File: src/rtl/refresh_pkg.sv
// Shared types and helpers for the gain-cell refresh subsystem.
package refresh_pkg;

  // Geometry of each gain-cell memory wrapper.
  localparam int MEM_DEPTH = 128;
  localparam int MEM_WIDTH = 64;

  // Widest bank vector the one-hot helper can produce.
  localparam int MAX_BANKS = 32;
  localparam int MAX_IDX_W = 5;

  typedef enum logic [1:0] {
    RS_IDLE,
    RS_START,
    RS_REFRESH
  } ref_state_t;

  // One-hot decode of a bank index; callers truncate to their bank count.
  function automatic logic [MAX_BANKS-1:0] onehot(input logic [MAX_IDX_W-1:0] idx);
    return MAX_BANKS'(1) << idx;
  endfunction

endpackage

File: src/rtl/retention_timer.sv
// Free-running retention down-counter: pulses expire for one cycle every
// CYCLES enabled cycles, reloading itself on expiry. enable=0 freezes it.
module retention_timer #(
  parameter int CYCLES = 4096
) (
  input  logic clk,
  input  logic rst,
  input  logic enable,
  output logic expire
);

  localparam int CW = $clog2(CYCLES);

  logic [CW-1:0] cnt;

  assign expire = enable && (cnt == '0);

  // Count down while enabled, reload on reaching zero.
  always_ff @(posedge clk or negedge rst) begin
    if (!rst) begin
      cnt <= CW'(CYCLES - 1);
    end else if (enable) begin
      if (cnt == '0) cnt <= CW'(CYCLES - 1);
      else           cnt <= cnt - CW'(1);
    end
  end

endmodule

File: src/rtl/refresh_scheduler.sv
// Central refresh sequencer: on each retention request it refreshes one bank,
// walking the banks round-robin.
//
// Bank handshake: the scheduler announces a round with a 1-cycle start_sr
// pulse on the target bank, together with ref_en_current (target) and
// ref_en_old (previous bank). Enables are held until the wrapper answers with
// ref_done on the target bank (sampled only in REFRESH, never in START) or the
// timeout fires; the enables drop on the following edge and at least one IDLE
// cycle separates consecutive rounds.
module refresh_scheduler
  import refresh_pkg::*;
#(
  parameter int NUM_BANKS        = 4,
  parameter int RETENTION_CYCLES = 4096,
  parameter int REF_TIMEOUT      = 256
) (
  input  logic                         clk,
  input  logic                         rst,
  input  logic                         enable,
  input  logic                         clr_err,
  input  logic [NUM_BANKS-1:0]         ref_done,
  output logic [NUM_BANKS-1:0]         start_sr,
  output logic [NUM_BANKS-1:0]         ref_en_current,
  output logic [NUM_BANKS-1:0]         ref_en_old,
  output logic [$clog2(NUM_BANKS)-1:0] cur_bank,
  output logic                         busy,
  output logic                         overrun,
  output logic                         ref_timeout,
  output ref_state_t                   state_dbg
);

  localparam int BW = $clog2(NUM_BANKS);
  localparam int TW = $clog2(REF_TIMEOUT);

  ref_state_t        state, state_nxt;
  logic [BW-1:0]     prev_bank;
  logic [TW-1:0]     tmo_cnt;
  logic              pending;
  logic              expire;
  logic              done_cur;
  logic              tmo_hit;
  logic              round_end;
  logic [NUM_BANKS-1:0] cur_oh, prev_oh;

  retention_timer #(
    .CYCLES (RETENTION_CYCLES)
  ) u_timer (
    .clk    (clk),
    .rst    (rst),
    .enable (enable),
    .expire (expire)
  );

  assign done_cur  = ref_done[cur_bank];
  assign tmo_hit   = (tmo_cnt == TW'(REF_TIMEOUT - 1));
  assign round_end = (state == RS_REFRESH) && (done_cur || tmo_hit);
  assign cur_oh    = NUM_BANKS'(onehot(MAX_IDX_W'(cur_bank)));
  assign prev_oh   = NUM_BANKS'(onehot(MAX_IDX_W'(prev_bank)));
  assign state_dbg = state;

  // FSM state register.
  always_ff @(posedge clk or negedge rst) begin
    if (!rst) state <= RS_IDLE;
    else      state <= state_nxt;
  end

  // FSM next-state: IDLE waits for a request, START lasts one cycle,
  // REFRESH ends on the target bank's done or on timeout.
  always_comb begin
    state_nxt = state;
    case (state)
      RS_IDLE:    if (pending) state_nxt = RS_START;
      RS_START:   state_nxt = RS_REFRESH;
      RS_REFRESH: if (done_cur || tmo_hit) state_nxt = RS_IDLE;
      default:    state_nxt = RS_IDLE;
    endcase
  end

  // FSM outputs: enables decoded from the bank pointers, zero in IDLE.
  always_comb begin
    start_sr       = '0;
    ref_en_current = '0;
    ref_en_old     = '0;
    busy           = 1'b0;
    case (state)
      RS_START: begin
        start_sr       = cur_oh;
        ref_en_current = cur_oh;
        ref_en_old     = prev_oh;
        busy           = 1'b1;
      end
      RS_REFRESH: begin
        ref_en_current = cur_oh;
        ref_en_old     = prev_oh;
        busy           = 1'b1;
      end
      default: ;
    endcase
  end

  // Bank pointers advance at the end of every round, done or aborted.
  always_ff @(posedge clk or negedge rst) begin
    if (!rst) begin
      cur_bank  <= '0;
      prev_bank <= BW'(NUM_BANKS - 1);
    end else if (round_end) begin
      prev_bank <= cur_bank;
      cur_bank  <= (cur_bank == BW'(NUM_BANKS - 1)) ? '0 : cur_bank + BW'(1);
    end
  end

  // Per-round cycle counter, running only while in REFRESH.
  always_ff @(posedge clk or negedge rst) begin
    if (!rst)                                   tmo_cnt <= '0;
    else if (state == RS_REFRESH && !round_end) tmo_cnt <= tmo_cnt + TW'(1);
    else                                        tmo_cnt <= '0;
  end

  // Single-entry request latch: set on expiry, consumed when IDLE launches.
  always_ff @(posedge clk or negedge rst) begin
    if (!rst)                                 pending <= 1'b0;
    else if (expire)                          pending <= 1'b1;
    else if (state == RS_IDLE && pending)     pending <= 1'b0;
  end

  // Sticky error flags; a set event in the same cycle beats clr_err.
  always_ff @(posedge clk or negedge rst) begin
    if (!rst) begin
      overrun     <= 1'b0;
      ref_timeout <= 1'b0;
    end else begin
      if (expire && (pending || state != RS_IDLE)) overrun <= 1'b1;
      else if (clr_err)                            overrun <= 1'b0;
      if (state == RS_REFRESH && tmo_hit && !done_cur) ref_timeout <= 1'b1;
      else if (clr_err)                                ref_timeout <= 1'b0;
    end
  end

endmodule

File: config.mk
export PLATFORM = ihp-sg13g2
export DESIGN_NAME = refresh_scheduler
export DESIGN_NICKNAME = d
export VERILOG_FILES = /design/src/rtl/refresh_pkg.sv /design/src/rtl/retention_timer.sv /design/src/rtl/refresh_scheduler.sv
export SDC_FILE = /design/constraint.sdc
export NUM_CORES = 1
export LEC_CHECK = 0
export BUFFER_PORTS_ARGS = -buffer_cell sg13g2_buf_2
export CORE_MARGIN = 22
export CORE_UTILIZATION = 40
export DETAILED_ROUTE_END_ITERATION = 10
export HOLD_SLACK_MARGIN = 0.06
export PLACE_DENSITY = 0.6
export SLEW_MARGIN = 0
export SYNTH_ARGS = -nofsm -noshare
export SYNTH_HDL_FRONTEND = slang
export SYNTH_SLANG_ARGS = --single-unit
export TNS_END_PERCENT = 100
File: constraint.sdc
create_clock -name clk -period 3.3 [get_ports clk]
set_input_delay 0.495 -clock clk [delete_from_list [all_inputs] [get_ports clk]]
set_output_delay 0.495 -clock clk [all_outputs]
set_load 0.05 [all_outputs]
File: ihp-sg13g2_excerpts/config.mk
# Some lines of ihp-sg13g2/config.mk
# The design's config.mk overrides what is set with ?=.
export DONT_USE_CELLS += \
sg13g2_lgcp_1 \
sg13g2_sighold \
sg13g2_slgcp_1 \
sg13g2_dfrbp_2
export IO_PLACER_V ?= Metal2
export IO_PLACER_H ?= Metal3
export CORE_MARGIN ?= 17.5
export PLACE_DENSITY ?= 0.65
export MIN_ROUTING_LAYER    ?= Metal2
export MAX_ROUTING_LAYER    ?= Metal5
File: ihp-sg13g2_excerpts/tech.lef
# Some lines of ihp-sg13g2/lef/sg13g2_tech.lef
LAYER Metal2
  TYPE ROUTING ;
  DIRECTION VERTICAL ;
  PITCH 0.48 ;
  WIDTH 0.20 ;
END Metal2
LAYER Metal3
  TYPE ROUTING ;
  DIRECTION HORIZONTAL ;
  PITCH 0.42 ;
  WIDTH 0.20 ;
END Metal3
LAYER Metal4
  TYPE ROUTING ;
  DIRECTION VERTICAL ;
  PITCH 0.48 ;
  WIDTH 0.20 ;
END Metal4
LAYER Metal5
  TYPE ROUTING ;
  DIRECTION HORIZONTAL ;
  PITCH 0.42 ;
  WIDTH 0.20 ;
END Metal5
# Some lines of ihp-sg13g2/lef/sg13g2_stdcell.lef
SITE CoreSite
  CLASS CORE ;
  SIZE 0.48 BY 3.78 ;
END CoreSite
File: ihp-sg13g2_excerpts/setRC.tcl
# Some lines of ihp-sg13g2/setRC.tcl
# Resistance in kohm and capacitance in pF, per um of wire. Final timing uses extracted values instead.
set_layer_rc -layer Metal2 -resistance 2.53519E-03 -capacitance 1.69121E-04
set_layer_rc -layer Metal3 -resistance 1.54329E-03 -capacitance 1.82832E-04
set_layer_rc -layer Metal4 -resistance 6.31424E-04 -capacitance 1.66454E-04
set_layer_rc -layer Metal5 -resistance 6.84051E-04 -capacitance 8.57431E-05
set_wire_rc -signal -resistance 2.07259E-03 -capacitance 1.73072E-04
set_wire_rc -clock -resistance 2.48603E-03 -capacitance 1.44812E-04
File: ihp-sg13g2_excerpts/cells.lib
/* Parts of the Liberty data used for synthesis and timing (excerpt, values as in the source).
   Cells: for some kinds of gate, the type with the most total area after synthesis (run 1). Some
   cells of the worst setup path after layout (run 1) are included. Delay tables are given for some
   arcs of that path. Other cells, attributes and tables are omitted. */
/* ihp-sg13g2/lib/sg13g2_stdcell_typ_1p20V_25C.lib */
library (sg13g2_stdcell_typ_1p20V_25C) {
  delay_model : table_lookup;
  capacitive_load_unit (1,pf);
  leakage_power_unit : "1pW";
  time_unit : "1ns";
  voltage_unit : "1V";
  input_threshold_pct_fall : 50;
  input_threshold_pct_rise : 50;
  nom_temperature : 25;
  nom_voltage : 1.2;
  output_threshold_pct_fall : 50;
  output_threshold_pct_rise : 50;
  slew_lower_threshold_pct_fall : 20;
  slew_lower_threshold_pct_rise : 20;
  slew_upper_threshold_pct_fall : 80;
  slew_upper_threshold_pct_rise : 80;
  operating_conditions (sg13g2_stdcell_typ_1p20V_25C) {
    process : 1;
    temperature : 25;
    voltage : 1.2;
  }
  lu_table_template (TIMING_DELAY_7x7ds1) {
    variable_1 : input_net_transition;
    variable_2 : total_output_net_capacitance;
  }
  cell (sg13g2_and2_1) {
    area : 9.072;
    pin (X) {
      direction : "output";
      function : "(A*B)";
      timing () {
        related_pin : "A";
        timing_sense : positive_unate;
        timing_type : combinational;
        cell_fall (TIMING_DELAY_7x7ds1) {
          index_1 ("0.0186, 0.0966, 0.174, 0.3294, 0.6408, 1.263, 2.5074");
          index_2 ("0.001, 0.0234, 0.039, 0.0648, 0.108, 0.18, 0.3");
          values ( \
            "0.0563805, 0.112298, 0.147222, 0.204624, 0.300712, 0.460432, 0.726591", \
            "0.0899375, 0.147249, 0.182314, 0.239771, 0.335786, 0.49548, 0.761665", \
            "0.110853, 0.169767, 0.205039, 0.262522, 0.358589, 0.518246, 0.784509", \
            "0.140165, 0.202738, 0.237988, 0.295713, 0.391837, 0.551474, 0.817923", \
            "0.17905, 0.249424, 0.284744, 0.342241, 0.438109, 0.597907, 0.863936", \
            "0.227488, 0.309959, 0.347951, 0.405457, 0.50094, 0.660734, 0.925887", \
            "0.285461, 0.388652, 0.430163, 0.490395, 0.588358, 0.747735, 1.01289" \
          );
        }
      }
    }
    pin (A) {
      direction : "input";
      capacitance : 0.00254256;
    }
    pin (B) {
      direction : "input";
      capacitance : 0.00253612;
    }
  }
  cell (sg13g2_buf_1) {
    area : 7.2576;
    pin (X) {
      direction : "output";
      function : "A";
      timing () {
        related_pin : "A";
        timing_sense : positive_unate;
        timing_type : combinational;
        cell_fall (TIMING_DELAY_7x7ds1) {
          index_1 ("0.0186, 0.0966, 0.174, 0.3294, 0.6408, 1.263, 2.5074");
          index_2 ("0.001, 0.0234, 0.039, 0.0648, 0.108, 0.18, 0.3");
          values ( \
            "0.0526983, 0.107891, 0.142774, 0.200168, 0.296146, 0.455843, 0.722237", \
            "0.0854813, 0.142136, 0.177085, 0.234525, 0.330515, 0.491617, 0.756459", \
            "0.105421, 0.163464, 0.198522, 0.256115, 0.352066, 0.511884, 0.778005", \
            "0.132725, 0.194589, 0.229552, 0.287209, 0.383192, 0.54323, 0.809102", \
            "0.16867, 0.237272, 0.27227, 0.32979, 0.425438, 0.585066, 0.851331", \
            "0.212305, 0.292907, 0.329177, 0.387075, 0.482603, 0.641712, 0.908017", \
            "0.262584, 0.362418, 0.402889, 0.463657, 0.559591, 0.719389, 0.985341" \
          );
        }
      }
    }
    pin (A) {
      direction : "input";
      capacitance : 0.00226339;
    }
  }
  cell (sg13g2_dfrbpq_1) {
    area : 48.9888;
    cell_leakage_power : 510.516;
    pin (Q) {
      direction : "output";
      function : "IQ";
      timing () {
        related_pin : "CLK";
        timing_sense : non_unate;
        timing_type : rising_edge;
        cell_rise (TIMING_DELAY_7x7ds1) {
          index_1 ("0.0186, 0.0966, 0.174, 0.3294, 0.6408, 1.263, 2.5074");
          index_2 ("0.001, 0.0234, 0.039, 0.0648, 0.108, 0.18, 0.3");
          values ( \
            "0.156312, 0.221556, 0.264872, 0.336742, 0.456284, 0.655461, 0.98727", \
            "0.193883, 0.259702, 0.303134, 0.374646, 0.494267, 0.693571, 1.02603", \
            "0.219552, 0.28525, 0.328671, 0.400172, 0.519756, 0.718981, 1.05283", \
            "0.258003, 0.323679, 0.367198, 0.438686, 0.558207, 0.75734, 1.0894", \
            "0.313349, 0.378983, 0.422406, 0.494019, 0.613563, 0.812697, 1.14462", \
            "0.389671, 0.455303, 0.498808, 0.570266, 0.689911, 0.889149, 1.22102", \
            "0.492522, 0.55849, 0.601935, 0.673454, 0.793027, 0.992345, 1.32417" \
          );
        }
      }
    }
    pin (CLK) {
      direction : "input";
      capacitance : 0.00276968;
    }
    pin (D) {
      direction : "input";
      capacitance : 0.00141962;
    }
    pin (RESET_B) {
      direction : "input";
      capacitance : 0.00508666;
    }
    ff (IQ,IQN) {
      clear : "RESET_B'";
      clocked_on : "CLK";
      next_state : "D";
    }
  }
  cell (sg13g2_mux2_1) {
    area : 18.144;
    cell_leakage_power : 246.339;
    pin (X) {
      direction : "output";
      function : "(!S*A0)+(S*A1)";
    }
    pin (A0) {
      direction : "input";
      capacitance : 0.00278055;
    }
    pin (A1) {
      direction : "input";
      capacitance : 0.00288461;
    }
    pin (S) {
      direction : "input";
      capacitance : 0.00505031;
    }
  }
  cell (sg13g2_nand2_1) {
    area : 7.2576;
    cell_leakage_power : 81.2456;
    pin (Y) {
      direction : "output";
      function : "!(A*B)";
    }
    pin (A) {
      direction : "input";
      capacitance : 0.00288593;
    }
    pin (B) {
      direction : "input";
      capacitance : 0.00297812;
    }
  }
  cell (sg13g2_nor2_1) {
    area : 7.2576;
    cell_leakage_power : 82.9235;
    pin (Y) {
      direction : "output";
      function : "!(A+B)";
    }
    pin (A) {
      direction : "input";
      capacitance : 0.00304068;
    }
    pin (B) {
      direction : "input";
      capacitance : 0.00291906;
    }
  }
  cell (sg13g2_xnor2_1) {
    area : 14.5152;
    cell_leakage_power : 194.767;
    pin (Y) {
      direction : "output";
      function : "!(A^B)";
    }
    pin (A) {
      direction : "input";
      capacitance : 0.00562179;
    }
    pin (B) {
      direction : "input";
      capacitance : 0.00508831;
    }
  }
}
Use of the excerpt's cells after synthesis (run 1)
- cells by type (cell type ; count ; area (um2)):
    dfrbpq_1 ; 29 ; 1420.7
    xnor2_1 ; 12 ; 174.2
    nor2_1 ; 18 ; 130.6
    nand2_1 ; 14 ; 101.6
    mux2_1 ; 4 ; 72.6
    and2_1 ; 3 ; 27.2
    buf_1 ; 1 ; 7.3
    types not in the excerpt (16) ; 53 ; 560.6
    all cells ; 134 ; 2494.8

Worst setup path after layout (run 1), arc by arc
Loads are pin plus wire capacitance. Wire resistance can move a delay away from a plain table lookup.
- path kind: flip-flop to output port
- launch clock arrival: 0.2133 ns
- arc by arc (cell type ; timing arc ; edges ; wire delay to the input (ns) ; input slew (ns) ; load capacitance (pF) ; arc delay (ns) ; output arrival (ns)):
    dfrbpq_1 ; CLK->Q ; rise->rise ; 0.0000 ; 0.0364 ; 0.0190 ; 0.2172 ; 0.4305
    nand2b_1 ; B->Y ; rise->fall ; 0.0001 ; 0.0845 ; 0.0241 ; 0.1652 ; 0.5959
    and2_1 ; A->X ; fall->fall ; 0.0002 ; 0.1486 ; 0.0095 ; 0.1261 ; 0.7221
    buf_1 ; A->X ; fall->fall ; 0.0001 ; 0.0418 ; 0.0298 ; 0.1321 ; 0.8543
    nor3_1 ; C->Y ; fall->rise ; 0.0006 ; 0.0982 ; 0.0073 ; 0.1378 ; 0.9927
    buf_2 ; A->X ; rise->rise ; 0.0001 ; 0.1335 ; 0.0523 ; 0.1842 ; 1.1770
- data arrival time: 1.1778 ns
- required time: 2.8050 ns
- path slack: 1.6272 ns

==> flow_summary.ini, run 1 <==
[outcome]
status = finished, final reports clean

[yosys]
syn-cell-area_sq_um = 2490
syn_inst = 134
ys_warn_count = 1
synth_nets = 142
ys_seq_area_share_pct = 56.9
ys_types = 23
avgSynthCellArea_sq_um = 18.6
ys_ff_latch = 29
synth_flop_cell = dfrbpq_1

[sta]
period_needed_ns = 1.67
grt_setup_unrepaired = false
finalSetupTns_ns = 0
final-hold-violation-count = 0
skew_ns = 0.00457
drv_fanout = 0
max_freq_ghz = 0.598
slew_headroom_pct = 85.3
report.final.slew_viol_count = 0
setup_violations = 0
final.period_utilization_pct = 50.7
worst_pin_slew_ns = 0.369

[floorplan]
core.rowCount = 20
tap-cell-count = 0
dieArea_sq_um = 15100
core_area_sq_um = 5950
initial_core_util_pct = 41.9
die_w_um = 123
dieHeight_um = 123
ios = 27

[cells_and_area]
mostFrequentLayoutCell = dfrbpq_1
final-instance-count-excl-fill = 175
layout_common_cells = dfrbpq_1, buf_2, nor2_1
layout-drive-gt1-share_pct = 20.6
nets = 182
n_antenna_cell = 0
syn_to_final_growth_pct = 16.1

[routing]
vias_per_cell = 5.72
drcViolationCount = 0
wl_metal4_um = 82
wl_per_cell_um = 23.3
top_layer = Metal4
vias = 1001
first_pass_iters = 4
drt-metal2-wl_mm = 2.06
wl_metal3_mm = 1.94
ant_nets = 0
drtIter0Drc = 59
totalWireLength_mm = 4.08

[pwr]
power.density_cell_area_nw_per_um2 = 316
peakVddDrop_mv = 2.80
leakage_nw = 203

[hold_path]
holdPathStages = 1
hold_class = flip-flop to flip-flop

[clock_network]
cts-root-buf = buf_4
clk_pin_slew_ns = 0.04
cts.sink_count = 29
cts_made_buffers = 9
cts_resized = 0
hold_buffers = 0
post-cts-setup-buffer-count = 0
htree_levels = 3
cts_max_path_buffers = 2
cts_tree = done
clk_latency_ns = 0.22

[critical_path]
cp-start-kind = flip-flop
crit_fanout = 7
critPathCaptureType = output pin
critPathKind = flip-flop to output pin
worstPathRequired_ns = 2.80
crit_arrival_ns = 1.18
ff2ff_path_depth = 4

[grt]
antenna_found_initial = 0
grt_pass1_wl_mm = 6.77
grt_pass1_vias = 1147
grt_max_degree = 9
gr-usage-all-layers_pct = 4.09
grt-ovfl-total = 0

[place]
dp_cells = 163
gp_congestion = 0.562
hpwl_mm = 3.07
port-buffer-count = 26

[flow_run]
drv_cap = 0
flip-flops by register name, summed over array words and instances (netlist names):
name	cells
u_timer.cnt	12
tmo_cnt	8
cur_bank	2
prev_bank	2
state_dbg	2
overrun	1
pending	1
ref_timeout	1
worst max-delay path: stages (launching register included):
cell and delay, ns:
dfrbpq_1 0.22, nand2b_1 0.17, and2_1 0.13, buf_1 0.13, nor3_1 0.14, buf_2 0.18
path summary, 6_finish.rpt:
check / slack [ns] / endpoint / startpoint
worst max-delay path: 1.63 / ref_en_old[2] / state_dbg[0]
worst min-delay path: 0.28 / u_timer.cnt[2] / u_timer.cnt[2]
worst max register to register: 2.00 / prev_bank[0] / cur_bank[0]
worst min register to register: 0.28 / u_timer.cnt[2] / u_timer.cnt[2]
max in group asynchronous: 2.32 / tmo_cnt[3] / rst
min in group asynchronous: 0.46 / u_timer.cnt[4] / rst
cells in the mapped netlist (all sizes together) (2+ instances only):
| cell type | n | area [sq um] |
|---|---|---|
| dfrbpq | 29 | 1420 |
| nor2 | 18 | 131 |
| nand2 | 14 | 102 |
| xnor2 | 12 | 174 |
| inv | 8 | 43.5 |
| xor2 | 8 | 116 |
| nor3 | 7 | 70.8 |
| nand2b | 6 | 54.4 |
| o21ai | 6 | 54.4 |
| nand3 | 5 | 45.4 |
| mux2 | 4 | 72.6 |
| and2 | 3 | 27.2 |
| and4 | 3 | 43.5 |
| buf | 3 | 25.4 |
| nand4 | 2 | 21.8 |
cell families (layout without fill, tap and decap cells):
| family | after synthesis | count (layout) | share of synthesized area [%] |
|---|---|---|---|
| xor gates and xnor gates | 20 | 20 | 11.6 |
| and+or+nand+nor | 61 | 61 | 21.1 |
| buffers and inverters | 11 | 52 | 2.76 |
| AOI/OAI and AO/OA | 8 | 8 | 3.13 |
| DFF | 29 | 29 | 56.9 |
| muxes | 5 | 5 | 4.44 |
metrics by stage:
stage | worst slack, ns | utilization, % | area, sq um | total power (W) | hold slack, ns
2_1_floorplan | 1.57 | - | 2490 | 0.000697 | 0.256
3_3_place_gp | 1.79 | 46.2 | 2750 | 0.000731 | 0.269
3_5_place_dp | 1.72 | 46.2 | 2750 | 0.000735 | 0.276
4_1_cts | 1.62 | 48.7 | 2900 | 0.000928 | 0.286
5_1_grt | 1.52 | 48.7 | 2900 | 0.000959 | 0.297
6_report | 1.63 | 48.7 | 2900 | 0.000915 | 0.280
final cells by class:
class | instances | area (sq um)
multi-input combinational | 94 | 1010
timing repair buffer | 32 | 279
sequential | 29 | 1420
clock buffer | 9 | 131
clock inverter | 3 | 16.3
inverter | 8 | 43.5
fill | 350 | 3060
where the power goes:
part	internal, W	switching (W)
Clock	0.000102	0.0000839
Combinational	0.0000603	0.0000663
Sequential	0.000562	0.0000406
per-layer routing:
metal / track usage, % / up-vias
Metal3: 7.01 / 15
Metal4: 0 / 0
Metal5: 0 / -
Metal1: - / 546
Metal2: 9.66 / 440
Power figures use the tool's default switching activity.
==> inputs of run 2 (changes only) <==
==> constraint.sdc (replaced) <==
create_clock -name clk -period 1.7 [get_ports clk]
set_input_delay 0.255 -clock clk [delete_from_list [all_inputs] [get_ports clk]]
set_output_delay 0.255 -clock clk [all_outputs]
set_load 0.05 [all_outputs]
==> run 2 against run 1 <==
Against the previous run: sequential share of layout area is the same; combinational power grew 96%; first-iteration DRC count fell by 24%; sequential cell count unchanged; clock skew down 0.0019 ns; design area unchanged; hold slack worse by 0.081 ns; critical path depth did not move; register-to-register slack got worse by 1.5 ns; clock power up 93%; global-route usage fell by 0.21 points.
==> flow_summary.ini, run 2 (same netlist as run 1, synthesis figures left out) <==
[clock_network]
clk_latency_ns = 0.22
htree_levels = 3
cts_made_buffers = 9
cts_resized = 0
cts.sink_count = 29
post-cts-setup-buffer-count = 0
hold_buffers = 0
cts_max_path_buffers = 2
cts_tree = done
clk_pin_slew_ns = 0.04
cts-root-buf = buf_4

[grt]
grt-ovfl-total = 0
grt_pass1_wl_mm = 6.32
grt_pass1_vias = 1065
gr-usage-all-layers_pct = 3.88
antenna_found_initial = 0
grt_max_degree = 9

[place]
port-buffer-count = 26
hpwl_mm = 3.04
gp_congestion = 0.573

[flow_run]
drv_cap = 0

[sta]
holdWs_ns = 0.199
final-hold-violation-count = 0
max_freq_ghz = 0.707
slew_headroom_pct = 85.5
final.period_utilization_pct = 83.2
drv_fanout = 0
worst_pin_slew_ns = 0.365
setup_violations = 0
report.final.slew_viol_count = 0
skew_ns = 0.00267
grt_setup_unrepaired = false
period_needed_ns = 1.42
finalSetupTns_ns = 0

[pwr]
leakage_nw = 203
power.density_cell_area_nw_per_um2 = 613
peakVddDrop_mv = 8.02

[critical_path]
ff2ff_path_depth = 4
slowest_delay_ns = 0.20
cp_cell_sequence = nand2b_1 -> and2_1 -> buf_1 -> nor3_1 -> buf_2
worstPathRequired_ns = 1.44
crit_arrival_ns = 1.16
cp-start-kind = flip-flop
critPathCaptureType = output pin
crit_fanout = 8
critPathSlowestCell = dfrbpq_1
critPathKind = flip-flop to output pin

[routing]
totalWireLength_mm = 3.90
vias_per_cell = 5.56
wl_per_cell_um = 22.3
vias = 973
first_pass_iters = 3
drcViolationCount = 0
ant_nets = 0
drtIter0Drc = 45

[hold_path]
hold_class = input port to flip-flop
holdPathStages = 2

[cells_and_area]
reg_top3 = u_timer.cnt (12), tmo_cnt (8)
largest_register_ffs = 12
top_register = u_timer.cnt
mostFrequentLayoutCell = dfrbpq_1
n_antenna_cell = 0
syn_to_final_growth_pct = 16.1
n_fill_cell = 352
layout_common_cells = dfrbpq_1, buf_2, nor2_1
layout-drive-gt1-share_pct = 20.6
nets = 182

[floorplan]
initial_core_util_pct = 41.9
tap-cell-count = 0
core_area_sq_um = 5950
dieArea_sq_um = 15100
ios = 27
dieHeight_um = 123
die_w_um = 123
core.rowCount = 20

[outcome]
status = finished, final reports clean
## run 2: cell counts in the layout (fill, tap and decap cells not counted)
No cell type changed its count.
## run 2: per-layer routing
layer	vias up	track usage [%]	wire length (um)
Metal2	424	8.92	1920
Metal1	545	-	-
Metal4	0	0	25
Metal3	4	6.85	1950
Metal5	-	0	0
## run 2: stage by stage
stage          utilization [%]  worst slack (ns)  cells  total power (W)  instance area, sq um
5_1_grt                   48.7             0.166    175          0.00185                  2900
3_5_place_dp              46.2             0.395    163          0.00143                  2750
2_1_floorplan                -             0.207    134          0.00135                  2490
3_3_place_gp              46.2             0.437    163          0.00142                  2750
6_report                  48.7             0.285    175          0.00178                  2900
4_1_cts                   48.7             0.272    175          0.00180                  2900
## run 2: report_power, final
group	internal (W)	total [W]	switching, W
registers	0.00109	0.00117	0.0000770
logic	0.000117	0.000249	0.000132
clock network	0.000198	0.000359	0.000161
## run 2: area by class of cell
cell class | count | area, sq um | share of cell area (%)
timing repair buffer | 32 | 279 | 9.65
multi-input combinational | 94 | 1010 | 34.7
inverter | 8 | 43.5 | 1.50
clock buffer | 9 | 131 | 4.51
sequential | 29 | 1420 | 49.1
clock inverter | 3 | 16.3 | 0.564
## run 2: worst paths after layout
path                       slack (ns)              to      startpoint
max in group asynchronous        1.02      tmo_cnt[7]             rst
min reg2reg                      0.28  u_timer.cnt[4]  u_timer.cnt[4]
max                              0.28   ref_en_old[1]    state_dbg[1]
min                              0.20  u_timer.cnt[0]          enable
min in group asynchronous        0.23         overrun             rst
max reg2reg                      0.53    prev_bank[0]      tmo_cnt[0]
## run 2: critical path, delay by kind of cell, from the launching register on
kind	cells	cell delay (ns)
AND/OR/NAND/NOR	3	0.43
buffers and inverters	2	0.31
flip-flops	1	0.20
